**src/rtl/bcd_pkg.sv**
```systemverilog
// ---------------------------------------------------------------------------
// bcd_pkg
// Shared constants and types for the serial packed-BCD adder.
//   BCD_W     : width of one BCD digit
//   BCD_MAX   : largest valid decimal digit
//   BCD_CORR  : correction added when a digit sum leaves the decimal range
//   state_t   : controller states (IDLE, ADD, DONE)
//   digit_invalid() : true when a 4-bit code is not a decimal digit
// ---------------------------------------------------------------------------
package bcd_pkg;

    localparam int         BCD_W    = 4;
    localparam logic [3:0] BCD_MAX  = 4'd9;
    localparam logic [3:0] BCD_CORR = 4'd6;

    typedef enum logic [1:0] {
        IDLE = 2'd0,
        ADD  = 2'd1,
        DONE = 2'd2
    } state_t;

    function automatic logic digit_invalid(input logic [BCD_W-1:0] d);
        return (d > BCD_MAX);
    endfunction

endpackage

```
**src/rtl/bcd_serial_add_ctrl_if.sv**
```systemverilog
// ---------------------------------------------------------------------------
// bcd_serial_add_ctrl_if
// Request/result bundle between the operand source and the serial BCD adder.
//   start : request strobe (only honoured while the adder is idle)
//   a, b  : packed-BCD operands, digit 0 in bits [3:0]
//   cin   : decimal carry into digit 0
//   busy  : adder is stepping through digits
//   done  : one-cycle pulse, sum/cout/err valid
//   sum   : packed-BCD result, held until the next accepted start
//   cout  : decimal carry out of the top digit
//   err   : some operand digit was above 9
// Modports: master = operand source / result consumer, slave = adder.
// ---------------------------------------------------------------------------
interface bcd_serial_add_ctrl_if
    import bcd_pkg::*;
#(
    parameter int DIGITS = 4
) ();

    logic                      start;
    logic [BCD_W*DIGITS-1:0]   a;
    logic [BCD_W*DIGITS-1:0]   b;
    logic                      cin;
    logic                      busy;
    logic                      done;
    logic [BCD_W*DIGITS-1:0]   sum;
    logic                      cout;
    logic                      err;

    modport master (
        output start, a, b, cin,
        input  busy, done, sum, cout, err
    );

    modport slave (
        input  start, a, b, cin,
        output busy, done, sum, cout, err
    );

endinterface

```
**src/rtl/bcd_digit_add.sv**
```systemverilog
// ---------------------------------------------------------------------------
// bcd_digit_add
// Combinational single-digit BCD adder stage.
//   x, y : BCD digits (codes 10..15 are still added, and flagged)
//   ci   : decimal carry in
//   s    : result digit
//   co   : decimal carry out
//   bad  : x or y is not a decimal digit
// ---------------------------------------------------------------------------
module bcd_digit_add
    import bcd_pkg::*;
(
    input  logic [BCD_W-1:0] x,
    input  logic [BCD_W-1:0] y,
    input  logic             ci,
    output logic [BCD_W-1:0] s,
    output logic             co,
    output logic             bad
);

    logic [BCD_W:0] raw;
    logic [BCD_W:0] corr;

    always_comb begin
        raw  = {1'b0, x} + {1'b0, y} + {{BCD_W{1'b0}}, ci};
        // Only the low nibble of the corrected value is kept, so the
        // overflow of raw+6 past 5 bits for invalid inputs is harmless.
        corr = raw + {1'b0, BCD_CORR};
        if (raw > {1'b0, BCD_MAX}) begin
            s  = corr[BCD_W-1:0];
            co = 1'b1;
        end else begin
            s  = raw[BCD_W-1:0];
            co = 1'b0;
        end
        bad = digit_invalid(x) | digit_invalid(y);
    end

endmodule

```
**src/rtl/bcd_serial_add_ctrl.sv**
```systemverilog
// ---------------------------------------------------------------------------
// bcd_serial_add_ctrl
// Multi-digit packed-BCD adder that reuses one digit adder stage, one digit
// per clock, least-significant digit first.
//   clk   : rising-edge clock
//   rst_n : asynchronous active-low reset
//   bus   : slave side of bcd_serial_add_ctrl_if (start/a/b/cin in,
//           busy/done/sum/cout/err out)
// A start seen in IDLE latches the operands and carry; the ADD state then
// writes digit idx each cycle, and DONE raises done for a single cycle.
// Starts arriving in ADD or DONE are dropped.
// ---------------------------------------------------------------------------
module bcd_serial_add_ctrl
    import bcd_pkg::*;
#(
    parameter int DIGITS = 4
) (
    input  logic                 clk,
    input  logic                 rst_n,
    bcd_serial_add_ctrl_if.slave bus
);

    localparam int IDX_W = (DIGITS > 1) ? $clog2(DIGITS) : 1;
    // Digit mux has a power-of-two number of slots so every idx code
    // selects a defined value; slots past DIGITS-1 read as zero.
    localparam int SLOTS = 1 << IDX_W;
    localparam int W     = BCD_W * DIGITS;
    localparam logic [IDX_W-1:0] LAST_IDX = IDX_W'(DIGITS - 1);

    state_t            state_reg, state_next;
    logic [IDX_W-1:0]  idx_reg,   idx_next;
    logic              carry_reg, carry_next;
    logic [W-1:0]      a_reg,     a_next;
    logic [W-1:0]      b_reg,     b_next;
    logic [W-1:0]      sum_reg,   sum_next;
    logic              cout_reg,  cout_next;
    logic              err_reg,   err_next;

    logic [BCD_W-1:0]  a_dig [SLOTS];
    logic [BCD_W-1:0]  b_dig [SLOTS];
    logic [BCD_W-1:0]  cur_a;
    logic [BCD_W-1:0]  cur_b;
    logic [BCD_W-1:0]  dig_s;
    logic              dig_co;
    logic              dig_bad;

    // Unpack the operand registers into digit slots for the idx mux.
    genvar gi;
    generate
        for (gi = 0; gi < SLOTS; gi++) begin : g_dig
            if (gi < DIGITS) begin : g_real
                assign a_dig[gi] = a_reg[gi*BCD_W +: BCD_W];
                assign b_dig[gi] = b_reg[gi*BCD_W +: BCD_W];
            end else begin : g_pad
                assign a_dig[gi] = '0;
                assign b_dig[gi] = '0;
            end
        end
    endgenerate

    assign cur_a = a_dig[idx_reg];
    assign cur_b = b_dig[idx_reg];

    bcd_digit_add u_digit (
        .x   (cur_a),
        .y   (cur_b),
        .ci  (carry_reg),
        .s   (dig_s),
        .co  (dig_co),
        .bad (dig_bad)
    );

    always_ff @(posedge clk or negedge rst_n) begin
        if (!rst_n) begin
            state_reg <= IDLE;
            idx_reg   <= '0;
            carry_reg <= 1'b0;
            a_reg     <= '0;
            b_reg     <= '0;
            sum_reg   <= '0;
            cout_reg  <= 1'b0;
            err_reg   <= 1'b0;
        end else begin
            state_reg <= state_next;
            idx_reg   <= idx_next;
            carry_reg <= carry_next;
            a_reg     <= a_next;
            b_reg     <= b_next;
            sum_reg   <= sum_next;
            cout_reg  <= cout_next;
            err_reg   <= err_next;
        end
    end

    always_comb begin
        state_next = state_reg;
        idx_next   = idx_reg;
        carry_next = carry_reg;
        a_next     = a_reg;
        b_next     = b_reg;
        sum_next   = sum_reg;
        cout_next  = cout_reg;
        err_next   = err_reg;

        unique case (state_reg)
            IDLE: begin
                if (bus.start) begin
                    a_next     = bus.a;
                    b_next     = bus.b;
                    carry_next = bus.cin;
                    idx_next   = '0;
                    sum_next   = '0;
                    cout_next  = 1'b0;
                    err_next   = 1'b0;
                    state_next = ADD;
                end
            end

            ADD: begin
                for (int i = 0; i < DIGITS; i++) begin
                    if (idx_reg == IDX_W'(i)) begin
                        sum_next[i*BCD_W +: BCD_W] = dig_s;
                    end
                end
                carry_next = dig_co;
                err_next   = err_reg | dig_bad;
                if (idx_reg == LAST_IDX) begin
                    cout_next  = dig_co;
                    state_next = DONE;
                end else begin
                    idx_next = idx_reg + 1'b1;
                end
            end

            DONE: begin
                state_next = IDLE;
            end

            default: begin
                state_next = IDLE;
            end
        endcase
    end

    assign bus.busy = (state_reg == ADD);
    assign bus.done = (state_reg == DONE);
    assign bus.sum  = sum_reg;
    assign bus.cout = cout_reg;
    assign bus.err  = err_reg;

endmodule

```
**src/flat_wrapper.sv**
```systemverilog
// flat-port wrapper written by rule: the top's interface ports become plain ports
module bcd_serial_add_ctrl_flat import bcd_pkg::*;
#(
    parameter int DIGITS = 4
)
  (clk, rst_n, bus_start, bus_a, bus_b, bus_cin, bus_busy, bus_done, bus_sum, bus_cout, bus_err);
  bcd_serial_add_ctrl_if #(.DIGITS(DIGITS)) bus_i ();
  input  logic clk;
  input  logic rst_n;
  input wire logic [$bits(bus_i.start)-1:0] bus_start;
  input wire logic [$bits(bus_i.a)-1:0] bus_a;
  input wire logic [$bits(bus_i.b)-1:0] bus_b;
  input wire logic [$bits(bus_i.cin)-1:0] bus_cin;
  output wire logic [$bits(bus_i.busy)-1:0] bus_busy;
  output wire logic [$bits(bus_i.done)-1:0] bus_done;
  output wire logic [$bits(bus_i.sum)-1:0] bus_sum;
  output wire logic [$bits(bus_i.cout)-1:0] bus_cout;
  output wire logic [$bits(bus_i.err)-1:0] bus_err;
  assign bus_i.start = bus_start;
  assign bus_i.a = bus_a;
  assign bus_i.b = bus_b;
  assign bus_i.cin = bus_cin;
  assign bus_busy = bus_i.busy;
  assign bus_done = bus_i.done;
  assign bus_sum = bus_i.sum;
  assign bus_cout = bus_i.cout;
  assign bus_err = bus_i.err;
  bcd_serial_add_ctrl #(.DIGITS(DIGITS)) u_core (.clk(clk), .rst_n(rst_n), .bus(bus_i));
endmodule
```
**config.mk**
```make
export PLATFORM = asap7
export DESIGN_NAME = bcd_serial_add_ctrl_flat
export DESIGN_NICKNAME = d
export VERILOG_FILES = /design/src/rtl/bcd_pkg.sv /design/src/rtl/bcd_serial_add_ctrl_if.sv /design/src/rtl/bcd_digit_add.sv /design/src/rtl/bcd_serial_add_ctrl.sv /design/src/flat_wrapper.sv
export SDC_FILE = /design/constraint.sdc
export NUM_CORES = 1
export LEC_CHECK = 0
export BUFFER_PORTS_ARGS = -buffer_cell BUFx2_ASAP7_75t_R
export CAP_MARGIN = 20
export CELL_PAD_IN_SITES_DETAIL_PLACEMENT = 0
export CELL_PAD_IN_SITES_GLOBAL_PLACEMENT = 2
export CORE_ASPECT_RATIO = 1.5
export CORE_MARGIN = 1
export CORE_UTILIZATION = 34
export CORNER = WC
export CTS_CLUSTER_DIAMETER = 8
export DETAILED_ROUTE_END_ITERATION = 10
export PLACE_DENSITY = 0.81
export SYNTH_ARGS = -nofsm -noshare
export SYNTH_HDL_FRONTEND = slang
export SYNTH_SLANG_ARGS = --single-unit
```
**constraint.sdc**
```tcl
# times in ps, capacitances in fF
create_clock -name clk -period 785 [get_ports clk]
set_input_delay 78.5 -clock clk [delete_from_list [all_inputs] [get_ports clk]]
set_output_delay 78.5 -clock clk [all_outputs]
set_load 5 [all_outputs]
```
## After elaboration in Yosys (flattened, before gate mapping)

Index checks and enable logic that the tools add are counted.

- Memories: 0
- Memory bits (writable): 0
- Bits in latches: 0
- Word-level logic and storage cells: 70
- Register bits after elaboration: 55
- Output and inout bits: 20
- ROM bits: 0
- Input port bits: 36

- Equal/unequal tests: 11
- Shift-type cells: 0
- Add/sub/neg operators: 4
- Magnitude comparators: 4
- Div/mod/pow operators: 0
- Muxes and demuxes: 26
- Reduce and logical (&&, ||, !) cells: 11
- Multipliers: 0
- Bitwise logic cells: 3

Operators with widths:

| kind | number |
|---|---|
| 2-to-1 mux 4 bit | 9 |
| one-hot mux 16 bit (2 select lines) | 1 |
| binary-select mux 4 bit (select 2 bit) | 2 |
| 2-to-1 mux 16 bit | 1 |
| AND reduction 3 bit | 5 |
| > comparator 4 bit (second input constant) | 2 |
| 2-to-1 mux 2 bit | 4 |
| inequality test 2 x 1 -> 1 bit (second input constant) | 4 |
| one-hot mux 2 bit (2 select lines) | 2 |
| equality test 2 bit (second input constant) | 3 |
| one-hot mux 1 bit (2 select lines) | 3 |
| AND reduction 2 bit | 3 |
| adder 4 x 4 -> 5 bit | 1 |
| adder 5 x 1 -> 5 bit | 1 |
| > comparator 5 x 4 -> 1 bit (second input constant) | 1 |
| adder 4 x 3 -> 4 bit (second input constant) | 1 |
| equality test 2 x 1 -> 1 bit (second input constant) | 2 |
| logical NOT 2 bit | 2 |
| 2-to-1 mux 1 bit | 4 |
| inequality test 2 bit (second input constant) | 2 |
| greater-or-equal comparator 3 bit (second input constant) | 1 |
| inverter 2 -> 3 bit | 1 |
| adder 2 x 1 -> 2 bit (second input constant) | 1 |
| OR 1 bit | 2 |
| nonzero test 2 bit | 1 |

## Logic depth before layout (Yosys ltp)

Gate-level depths: netlist of the first run.

- Depth in word-level cells: 10
- Gate-level depth with buffers: 18
- Mapped depth without buffers: 13

## Hierarchy

Synthesis of the first run repeated with hierarchy kept, for this count alone.

- Cells, all modules: 301
- Area, all modules: 44.250 µm²

By module, submodules not included:

| module | cells each | seq. area each (µm²) | instances | area each (µm²) |
|---|---|---|---|---|
| bcd_serial_add_ctrl | 272 | 20.849 | 1 | 41.349 |
| bcd_digit_add | 29 | 0.000 | 1 | 2.901 |

## Least setup slack after synthesis of the first run

No wires, ideal clock.

- Kind: register -> register
- Start: reg u_core.idx_reg[1]
- End: reg u_core.sum_reg[14] (netlist: u_core.bus.sum[14])
- Arrival time: 881.3 ps
- Path buffers: 5
- Stages on the path, launching flop included: 19
- Setup time: 11.2 ps
- Clock period less this slack: 892.5 ps
- Slack: -107.5 ps
- Required time: 773.8 ps
- Cell sequence: DFFASRHQNx1 -> BUFx6f -> BUFx2 -> BUFx2 -> NAND2x1 -> OA211x2 -> AO21x1 -> FAx1 -> MAJx2 -> MAJx2 -> FAx1 -> BUFx2 -> NOR2x1 -> OR2x2 -> OR3x1 -> AO32x1 -> AND3x1 -> AO32x1 -> BUFx2

- Cells in the longest elaborated chain, start to end: 10
- Elaborated cells between the ends (all ways): 17
- Classes of those cells: 3 x add/sub; 1 x order compare; 2 x eq/ne; 9 x mux; 1 x bitwise; 1 x reduce/logical

Ends and longest elaborated chain:

| element | line | text |
|---|---|---|
| start, declared | bcd_serial_add_ctrl.sv:31 | `logic [IDX_W-1:0] idx_reg, idx_next;` |
| start signal, assigned | bcd_serial_add_ctrl.sv:85 | `idx_reg <= idx_next;` |
| inverter 2 -> 3 bit (implied by the code) | bcd_serial_add_ctrl.sv:61, bcd_serial_add_ctrl.sv:62 |  |
| binary-select mux 4 bit (select 2 bit), on equally long branches | bcd_serial_add_ctrl.sv:61, bcd_serial_add_ctrl.sv:62 |  |
| 2-to-1 mux 4 bit, on equally long branches (2 in series) | bcd_serial_add_ctrl.sv:61, bcd_serial_add_ctrl.sv:62 |  |
| adder 4 x 4 -> 5 bit | bcd_digit_add.sv:25 | `raw = {1'b0, x} + {1'b0, y} + {{BCD_W{1'b0}}, ci};` |
| adder 5 x 1 -> 5 bit | bcd_digit_add.sv:25 |  |
| adder 4 x 3 -> 4 bit or > comparator 5 x 4 -> 1 bit (tied branches) | bcd_digit_add.sv:28, bcd_digit_add.sv:29 |  |
| 2-to-1 mux 4 bit | bcd_digit_add.sv:29 | `if (raw > {1'b0, BCD_MAX}) begin` |
| 2-to-1 mux 4 bit | bcd_serial_add_ctrl.sv:121 | `if (idx_reg == IDX_W'(i)) begin` |
| one-hot mux 16 bit (2 select lines) | bcd_serial_add_ctrl.sv:105 | `unique case (state_reg)` |
| end signal, assigned | bcd_serial_add_ctrl.sv:89 | `sum_reg <= sum_next;` |
| end, declared | bcd_serial_add_ctrl.sv:35 | `logic [W-1:0] sum_reg, sum_next;` |

Parallel ways exist; a longest one is shown, timed or not. The select of a mux whose other input is x is not followed.
A chain may end at the register's enable or synchronous reset.

## Worst setup path in the final report of the first run

- Start: reg u_core.idx_reg[1]
- End: reg u_core.sum_reg[6] (netlist: u_core.bus.sum[6])

Same word-level chain as after synthesis.

==> results of run 1 <==
## area by class of cell
class                           instances  area (um2)
Fill cell                             755        80.4
Timing Repair Buffer                   69        5.16
Multi-Input combinational cell        217        22.4
Sequential cell                        55        20.8
Clock inverter                          2       0.160
Clock buffer                            5       0.510
Inverter                               42        1.85
Tie cell                               55        2.41
Tap cell                              106        3.09
## critical path: cells and delay by family, from the launching register on
kind	cells	cell delay, ps
fa+ha+maj	3	174
simple gates	5	155
buf+inv	3	148
compound gates	4	141
flops	1	100
## routing by layer
metal | share of wire, % | track usage (%) | vias to the layer above | wire (um)
M3 | 56 | 14.7 | 119 | 532
M1 | - | - | 1288 | -
M2 | 32 | 11.2 | 1775 | 304
M4 | 6.0 | 1.91 | 40 | 57
M5 | 5.3 | 2.53 | 0 | 50
M6 | 0 | 0 | 0 | 0
M7 | 0 | 0 | - | 0
## final timing paths
check	endpoint	cells after the start
max	u_core.bus.sum[6]$_DFFE_PN0P_	15
min	u_core.b_reg[5]$_DFFE_PN0P_	2
max reg2reg	u_core.bus.sum[6]$_DFFE_PN0P_	15
min reg2reg	u_core.bus.sum[14]$_DFFE_PN0P_	2
max in group asynchronous	u_core.b_reg[10]$_DFFE_PN0P_	1
min in group asynchronous	u_core.a_reg[3]$_DFFE_PN0P_	1
## cell usage after synthesis
| library cell | count |
|---|---|
| BUFx2_ASAP7_75t_R | 20 |
| BUFx6f_ASAP7_75t_R | 4 |
| NAND3x1_ASAP7_75t_R | 1 |
| AO32x1_ASAP7_75t_R | 6 |
| FAx1_ASAP7_75t_R | 3 |
| OAI21x1_ASAP7_75t_R | 6 |
| OA211x2_ASAP7_75t_R | 14 |
| AND2x4_ASAP7_75t_R | 1 |
| OR2x2_ASAP7_75t_R | 8 |
| MAJx2_ASAP7_75t_R | 2 |
| AO21x1_ASAP7_75t_R | 47 |
| AO31x2_ASAP7_75t_R | 2 |
| AO211x2_ASAP7_75t_R | 2 |
| NAND2x1_ASAP7_75t_R | 22 |
| AO221x1_ASAP7_75t_R | 4 |
| AND4x1_ASAP7_75t_R | 3 |
| OR3x1_ASAP7_75t_R | 12 |
| OA31x2_ASAP7_75t_R | 4 |
| AND3x1_ASAP7_75t_R | 8 |
| INVx1_ASAP7_75t_R | 41 |
| TIEHIx1_ASAP7_75t_R | 1 |
| DFFASRHQNx1_ASAP7_75t_R | 55 |
| NOR2x1_ASAP7_75t_R | 44 |
| AND5x1_ASAP7_75t_R | 1 |
| AOI211x1_ASAP7_75t_R | 2 |
| NOR3x1_ASAP7_75t_R | 1 |
| AO22x2_ASAP7_75t_R | 1 |
| OAI22x1_ASAP7_75t_R | 1 |
| AOI21x1_ASAP7_75t_R | 4 |
| OR5x1_ASAP7_75t_R | 5 |
| AND2x2_ASAP7_75t_R | 11 |
| OA21x2_ASAP7_75t_R | 2 |
| INVx2_ASAP7_75t_R | 1 |
## through the flow
stage / util, % / hold slack, ps
global placement: 40.6 / 102
finish: 41.2 / 13.9
floorplan: - / 50.3
CTS: 41.1 / 12.8
global route: 41.2 / 6.89
detailed placement: 40.6 / 101
## cell families (layout without fill, tap and decap cells)
family                   Yosys count  after routing
adder cells (fa/ha/maj)            5              5
AO/OA/AOI/OAI                     95             95
AND/OR/NAND/NOR                  117            117
buffers and inverters             66            118
other                              1             55
flip-flops                        55             55
==> reports/metrics.csv, run 1 <==
stage,metric,value,unit
outcome,run status,completed,
logic_synthesis,"share of synthesized cell area in and, or, nand and nor gates",22.6,%
logic_synthesis,Post-Syn Instances,339,
placement,number of port buffers,55,
placement,post-placement cell area,55.6,um2
cts,"Reg clk slew, reported paths",46,ps
setup_path,Worst path max stage delay,100,ps
floorplan,width of the die,11.6,um
finish,fraction of final layout cells sized beyond drive strength 1,27.9,%
finish,Antenna diodes,0,
sta,Final Hold Fails,0,
placement,cell count after placement,543,
placement,Routability Congestion,0.588,
sta,share of the clock period used by the worst path after layout,95.1,%
routing,via count of the routed design,3222,
finish,area growth from synthesis to layout,19.6,%
setup_path,cell type of the slowest stage on the worst timing path,DFFASRHQNx1_ASAP7_75t_R,
floorplan,Die ar.,191,um2
floorplan,Top-Level Pins,56,
grt,GR Util All Layers,6.29,%
sta,worst rel slew slack,22.0,%
finish,most frequent cells in the layout,"BUFx2_ASAP7_75t_R, DFFASRHQNx1_ASAP7_75t_R, TIEHIx1_ASAP7_75t_R",
finish,number of nets in the layout,484,
logic_synthesis,adder-cell area share of the yosys netlist,1.85,%
sta,setup repair after global routing missed its margin,no,
floorplan,core area,137,um2
cts,Clock Tree Buf Depth,2,
cts,Clock Latency Late Sink,87,ps
floorplan,die height,16.4,um
setup_path,classification of the worst setup path,reg -> reg,
finish,final cell count without fillers,551,
routing,iteration-0 DRC count of the detailed router,64,
setup_path,startpoint of the worst register-to-register path,u_core.idx_reg[1]$_DFFE_PN0P_,
cts,Sinks on Clock Net,55,
grt,via count of the first global-routing pass,3149,
grt,total grt overflow,0,
logic_synthesis,proportion of netlist area held by the largest area contributor,44.2,%
cts,clock tree from TritonCTS,built,
sta,final critical path time including I/O delays and setup,747,ps
placement,setup slack at placement,11.3,ps
cts,TritonCTS Buffers,5,
placement,detailed-placement wirelength estimate,753,um
logic_synthesis,complex-gate fraction of the synthesized area,23.0,%
routing,per-cell via count in the routed design,5.85,
routing,DR WL/cell,1.71,um
cts,maximum level of the CTS H-tree,2,
routing,DR pass1 iterations,4,
floorplan,number of cell rows,53,
cts,Post-CTS Resized,0,
setup_path,largest driver fanout on the critical path,11,
setup_path,WP data required,844,ps
sta,final setup slack of the worst path,38.4,ps
cts,post-CTS setup repair buffer count,0,
cts,number of hold buffers added after CTS,0,
logic_synthesis,sequential element share of the synthesized area,44.2,%
logic_synthesis,number of distinct library cells after synthesis,33,
flow_run,max cap viols,0,
logic_synthesis,share of the synthesized netlist area taken by xor and xnor gates,0,%
sta,setup violators final,0,
grt,pin count of the biggest net entering global routing,67,
logic_synthesis,netlist area before placement,47.2,um2
logic_synthesis,biggest area consumer among synthesized cells,DFFASRHQNx1_ASAP7_75t_R,
setup_path,list of cells traversed by the critical path,BUFx6f -> BUFx2 -> NAND2x1 -> OA211x2 -> NOR2x1 -> MAJx2 -> MAJx2 -> FAx1 -> BUFx2 -> NOR2x1 -> OR2x2 -> AO21x1 -> AO32x1 -> AND3x1 -> AO32x1,
sta,Max Slew Vio Count,0,
logic_synthesis,top area cells in the synthesized netlist,"DFFASRHQNx1_ASAP7_75t_R, AO21x1_ASAP7_75t_R, NOR2x1_ASAP7_75t_R",
setup_path,CP Data Arrival Time,806,ps
sta,clock skew after layout,6.43,ps
routing,residual DRC count,0,
floorplan,initial cell density of the core,34.5,%
setup_path,worst reg2reg setup slack,38,ps
sta,Setup TNS Final,0,ps
setup_path,Critical Path Source,u_core.idx_reg[1]$_DFFE_PN0P_,
sta,Slew @ Worst Pin,250,ps
finish,"most common cell after layout, fill and taps aside",BUFx2_ASAP7_75t_R,
logic_synthesis,synth warn,1,
logic_synthesis,flip-flop and latch count after synthesis,55,
sta,Max Clock Freq,1340,MHz
logic_synthesis,Syn Area/Cell,0.139,um2
logic_synthesis,main combinational cell family by area after synthesis,compound AO/OA/AOI/OAI gates,
setup_path,endpoint type of the worst setup path,flip-flop,
worst_hold_path,origin of the worst min-delay path,bus_b[5],
routing,Final Routed Wirelength,944,um
setup_path,Startpoint Class,flip-flop,
grt,global-route wire length before repair,1510,um
worst_hold_path,path type of the worst min-delay path,in -> reg,
finish,total non-filler cell area in the finished layout,56.4,um2
routing,Antenna Nets Post-Route,0,
cts,clk root buf,BUFx4_ASAP7_75t_R,
Power of run 1 is not shown: default switching activity piles up to over one toggle a cycle in this logic, so the estimate is an artifact.
==> run 2, diff against run 1 <==
- CORE_UTILIZATION: 34 -> 35
- CTS_BUF_LIST: default -> BUFx4_ASAP7_75t_R
- PLACE_DENSITY: 0.81 -> 0.83
==> run 2 against run 1 <==
Worst setup slack lost 15 ps. First-iteration DRC count grew 11%. Final area grew 0.52%. Clock skew grew 1.3 ps. Maximum frequency shrank 2.0%. Clock-buffer cell count is the same. Largest cell class unchanged. Critical path depth shrank 1. Flip-flop and latch count is the same. Die area shrank 2.4%. Highest routed layer unchanged. Utilization grew 1.5 points. Register-to-register slack lost 15 ps. Sequential share of layout area shrank 0.19 points.
==> reports/metrics.csv, run 2 (synthesis results as in run 1) <==
stage,metric,value,unit
cts,Clock Latency Late Sink,89,ps
setup_path,list of cells traversed by the critical path,BUFx3 -> NAND2x1 -> OA211x2 -> AO21x1 -> FAx1 -> MAJx2 -> MAJx2 -> FAx1 -> BUFx2 -> INVx1 -> OR3x1 -> OR5x1 -> OAI21x1 -> OA31x2,
placement,Routability Congestion,0.553,
sta,Max Clock Freq,1310,MHz
grt,total grt overflow,0,
sta,setup violators final,0,
sta,worst rel slew slack,35.8,%
finish,area growth from synthesis to layout,20.2,%
setup_path,length in cells of the worst reg-to-reg path,14,
finish,"most common cell after layout, fill and taps aside",BUFx2_ASAP7_75t_R,
routing,iteration-0 DRC count of the detailed router,71,
floorplan,width of the die,11.5,um
finish,Final Core Density,42.7,%
setup_path,WP data required,846,ps
floorplan,Top-Level Pins,56,
placement,cell count after placement,541,
sta,final critical path time including I/O delays and setup,762,ps
setup_path,Worst path max stage delay,97,ps
sta,clock skew after layout,7.76,ps
finish,most frequent cells in the layout,"BUFx2_ASAP7_75t_R, DFFASRHQNx1_ASAP7_75t_R, TIEHIx1_ASAP7_75t_R",
routing,DR WL/cell,1.67,um
placement,detailed-placement wirelength estimate,742,um
grt,global-route wire length before repair,1530,um
finish,fraction of final layout cells sized beyond drive strength 1,28.5,%
routing,DR pass1 iterations,3,
setup_path,Startpoint Class,flip-flop,
grt,GR Util All Layers,6.29,%
finish,Antenna diodes,0,
outcome,run status,completed,
cts,Clock Tree Buf Depth,2,
cts,maximum level of the CTS H-tree,2,
floorplan,core area,133,um2
finish,final cell count without fillers,553,
cts,TritonCTS Buffers,5,
setup_path,startpoint of the worst register-to-register path,u_core.idx_reg[1]$_DFFE_PN0P_,
setup_path,classification of the worst setup path,reg -> reg,
routing,Final Routed Wirelength,921,um
setup_path,largest driver fanout on the critical path,8,
cts,"Reg clk slew, reported paths",51,ps
worst_hold_path,path type of the worst min-delay path,in -> reg,
finish,filler cell count,753,
grt,pin count of the biggest net entering global routing,67,
cts,clk root buf,BUFx4_ASAP7_75t_R,
setup_path,CP Data Arrival Time,823,ps
sta,Slew @ Worst Pin,205,ps
routing,residual DRC count,0,
flow_run,max cap viols,0,
sta,share of the clock period used by the worst path after layout,97.0,%
finish,number of nets in the layout,487,
cts,clock tree from TritonCTS,built,
setup_path,cell type of the slowest stage on the worst timing path,DFFASRHQNx1_ASAP7_75t_R,
sta,Max Slew Vio Count,0,
routing,per-cell via count in the routed design,5.75,
setup_path,capture instance of the worst register-to-register path,u_core.bus.sum[13]$_DFFE_PN0P_,
worst_hold_path,origin of the worst min-delay path,bus_b[5],
routing,Antenna Nets Post-Route,0,
finish,total non-filler cell area in the finished layout,56.7,um2
floorplan,die height,16.2,um
floorplan,Die ar.,186,um2
grt,via count of the first global-routing pass,3242,
setup_path,endpoint type of the worst setup path,flip-flop,
cts,Sinks on Clock Net,55,
placement,post-placement cell area,55.6,um2
placement,number of port buffers,55,
sta,Final Hold Fails,0,
worst_hold_path,Worst Hold Path Cells,2,
setup_path,worst reg2reg setup slack,23,ps
worst_hold_path,worst hold endpoint,u_core.b_reg[5]$_DFFE_PN0P_,
sta,Setup TNS Final,0,ps
floorplan,initial cell density of the core,35.5,%
floorplan,number of cell rows,52,
routing,via count of the routed design,3181,
## run 2: repair_timing
item | 4_1_cts | 5_1_grt
gates resized for setup | 0 | 1
hold buffers | 1 | 0
endpoints found under the hold margin | 27 | 0
endpoints found under the setup margin | 4 | 4
pin swaps | 0 | 2
setup buffers | 2 | 1
## run 2: worst max path at each step
stage | depth (start not counted) | start | to
after detailed placement | 14 | u_core.idx_reg[1]$_DFFE_PN0P_ | u_core.bus.sum[6]$_DFFE_PN0P_
after global routing | 14 | u_core.idx_reg[1]$_DFFE_PN0P_ | u_core.bus.sum[13]$_DFFE_PN0P_
final | 14 | u_core.idx_reg[1]$_DFFE_PN0P_ | u_core.bus.sum[13]$_DFFE_PN0P_
after CTS | 15 | u_core.idx_reg[1]$_DFFE_PN0P_ | u_core.bus.sum[6]$_DFFE_PN0P_
after floorplan | 18 | u_core.idx_reg[1]$_DFFE_PN0P_ | u_core.bus.sum[14]$_DFFE_PN0P_
after global placement | 14 | u_core.idx_reg[1]$_DFFE_PN0P_ | u_core.bus.sum[6]$_DFFE_PN0P_
## run 2: routing by layer
metal  track usage [%]  part of all wire, %  wire length, um  vias up
M1                   -                    -                -     1295
M2                11.9                   35              324     1740
M3                14.7                   56              518      113
M4                1.44                  3.9               36       33
M5                2.24                  4.5               41        0
M6                   0                    0                0        0
M7                   0                    0                0        -
## run 2: through the flow
| stage | setup WS [ps] | hold WS, ps |
|---|---|---|
| after global routing | -2.91 | 3.45 |
| after detailed placement | 1.26 | 103 |
| final | 23.4 | 10.5 |
| after CTS | 31.1 | 9.80 |
| after floorplan | -46.6 | 50.3 |
| after global placement | 22.1 | 102 |
## run 2: cell type report
| type | count | area (um2) | share of cell area, % |
|---|---|---|---|
| sequential | 55 | 20.8 | 36.8 |
| tap | 104 | 3.03 | 5.35 |
| clock buffer | 5 | 0.510 | 0.900 |
| clock inverter | 3 | 0.292 | 0.514 |
| timing repair buffer | 72 | 5.38 | 9.49 |
| tie | 55 | 2.41 | 4.24 |
| inverter | 42 | 1.85 | 3.27 |
| multi-input combinational | 217 | 22.4 | 39.5 |
## run 2: critical path: cells and delay by family, from the launching register on
kind                     cells  cell delay [ps]
AO/OA/AOI/OAI                4              180
flip-flops                   1               97
AND/OR/NAND/NOR              3              145
buffers and inverters        3              106
adder cells (fa/ha/maj)      4              204
Power of run 2 is left out for the same reason.
==> run 3, diff against run 2 <==
- CAP_MARGIN: 20 -> default
- CORE_MARGIN: 1 -> 2
- REMOVE_ABC_BUFFERS: default -> 1
==> run 3 against run 2 <==
Cell count is 0.36% lower. Utilization is 0.091 points higher. First-iteration DRC count is 41% higher. Global-route usage is 1.5 points lower. Register-to-register slack better by 3 ps. Flip-flop and latch count stayed put. Critical path depth is 1 lower.
==> reports/metrics.csv, run 3 (synthesis results as in run 1) <==
stage,metric,value,unit
cts,clk root buf,BUFx4_ASAP7_75t_R,
routing,per-cell via count in the routed design,5.85,
floorplan,Top-Level Pins,56,
setup_path,Critical Path Source,u_core.idx_reg[1]$_DFFE_PN0P_,
setup_path,endpoint type of the worst setup path,flip-flop,
routing,M3 wire length,483,um
cts,TritonCTS Buffers,5,
routing,Final Routed Wirelength,957,um
sta,worst rel slew slack,20.2,%
finish,Antenna diodes,0,
floorplan,initial cell density of the core,35.8,%
worst_hold_path,origin of the worst min-delay path,bus_b[3],
setup_path,list of cells traversed by the critical path,BUFx3 -> NAND2x1 -> OA211x2 -> AO21x1 -> FAx1 -> MAJx2 -> MAJx2 -> FAx1 -> INVx1 -> OR3x1 -> OR5x1 -> OAI21x1 -> OA31x2,
finish,number of nets in the layout,485,
finish,area growth from synthesis to layout,19.8,%
routing,residual DRC count,0,
cts,clock tree from TritonCTS,built,
sta,share of the clock period used by the worst path after layout,96.6,%
routing,iteration-0 DRC count of the detailed router,100,
grt,GR Util All Layers,4.80,%
setup_path,Worst path max stage delay,99,ps
setup_path,startpoint of the worst register-to-register path,u_core.idx_reg[1]$_DFFE_PN0P_,
grt,total grt overflow,0,
setup_path,Startpoint Class,flip-flop,
sta,Slew @ Worst Pin,255,ps
cts,Clock Tree Buf Depth,2,
routing,DR WL/cell,1.74,um
finish,final cell count without fillers,551,
sta,Setup TNS Final,0,ps
placement,cell count after placement,540,
cts,Clock Latency Late Sink,86,ps
floorplan,core area,132,um2
floorplan,width of the die,13.5,um
sta,clock skew after layout,6.10,ps
routing,Routed M4 length,67,um
floorplan,number of cell rows,52,
setup_path,WP data required,845,ps
sta,setup repair after global routing missed its margin,yes,
outcome,run status,completed,
sta,Max Slew Vio Count,0,
routing,Antenna Nets Post-Route,0,
placement,detailed-placement wirelength estimate,768,um
setup_path,largest driver fanout on the critical path,6,
finish,filler cell count,724,
finish,"most common cell after layout, fill and taps aside",BUFx2_ASAP7_75t_R,
floorplan,die height,18.2,um
finish,footprint of the multi-input gates,22.4,um2
setup_path,classification of the worst setup path,reg -> reg,
sta,Final Hold Fails,0,
worst_hold_path,path type of the worst min-delay path,in -> reg,
routing,DR pass1 iterations,4,
setup_path,cell type of the slowest stage on the worst timing path,FAx1_ASAP7_75t_R,
setup_path,buffers and inverters on the worst path,2,
cts,Sinks on Clock Net,55,
flow_run,max cap viols,0,
finish,most frequent cells in the layout,"BUFx2_ASAP7_75t_R, DFFASRHQNx1_ASAP7_75t_R, TIEHIx1_ASAP7_75t_R",
sta,Max Clock Freq,1320,MHz
finish,fraction of final layout cells sized beyond drive strength 1,28.2,%
grt,global-route wire length before repair,1530,um
setup_path,CP Data Arrival Time,818,ps
placement,Routability Congestion,0.543,
routing,via count of the routed design,3225,
floorplan,Die ar.,246,um2
cts,maximum level of the CTS H-tree,2,
sta,final critical path time including I/O delays and setup,759,ps
cts,"Reg clk slew, reported paths",45,ps
sta,setup violators final,0,
grt,pin count of the biggest net entering global routing,67,
finish,Sequential Area,20.8,um2
placement,number of port buffers,55,
grt,via count of the first global-routing pass,3072,
setup_path,Crit path max-delay family,adder cells,
routing,M2 layer wirelength in the final routing,342,um
run 3: changes by cell type in the layout (fill, tap and decap cells not counted), sizes merged:
cell  before  now
BUF       77   75
run 3: worst reg2reg max path: cells and delay by family (launching register included):
family	cells	stage delay [ps]
AOI/OAI and AO/OA	4	182
adders and majority gates	4	238
buffers and inverters	2	82
DFF	1	94
and+or+nand+nor	3	137
run 3: path summary, 6_finish.rpt:
path / to / depth (start not counted) / slack, ps
hold / removal: u_core.b_reg[3]$_DFFE_PN0P_ / 2 / 16
setup / recovery: u_core.bus.sum[5]$_DFFE_PN0P_ / 13 / 26
max in group asynchronous: u_core.b_reg[10]$_DFFE_PN0P_ / 1 / 692
min in group asynchronous: u_core.b_reg[12]$_DFFE_PN0P_ / 1 / 27
hold reg to reg: u_core.bus.sum[14]$_DFFE_PN0P_ / 2 / 100
setup reg to reg: u_core.bus.sum[5]$_DFFE_PN0P_ / 13 / 26
run 3: stage by stage:
| stage | hold WS [ps] | utilization [%] | setup slack [ps] | cell area, um2 |
|---|---|---|---|---|
| global route | 7.68 | 42.8 | -7.42 | 56.5 |
| CTS | 12.4 | 42.7 | 24.9 | 56.4 |
| finish | 15.5 | 42.8 | 26.3 | 56.5 |
| floorplan | 50.3 | - | -242 | 47.5 |
| detailed placement | 101 | 42.1 | 4.91 | 55.5 |
| global placement | 101 | 42.1 | 13.1 | 55.5 |
run 3: layer usage:
metal	vias up	GRT usage, %
M3	134	10.2
M4	35	1.62
M5	2	2.40
M7	-	0
M2	1763	9.22
M1	1291	-
M6	0	0
run 3: cell type report:
cell class / instances / area share (%)
Tap cell: 104 / 5.37
Tie cell: 55 / 4.26
Clock buffer: 5 / 0.903
Sequential cell: 55 / 36.9
Multi-Input combinational cell: 217 / 39.6
Timing Repair Buffer: 70 / 9.34
Inverter: 42 / 3.28
Clock inverter: 3 / 0.335
run 3: what timing repair did:
action | 4_1_cts | 5_1_grt
hold buffers | 0 | 0
gates cloned | 0 | 0
setup endpoints to repair | 4 | 4
pin swaps | 0 | 9
setup buffers | 2 | 1
gates resized for setup | 0 | 2
Power of run 3 is left out for the same reason.
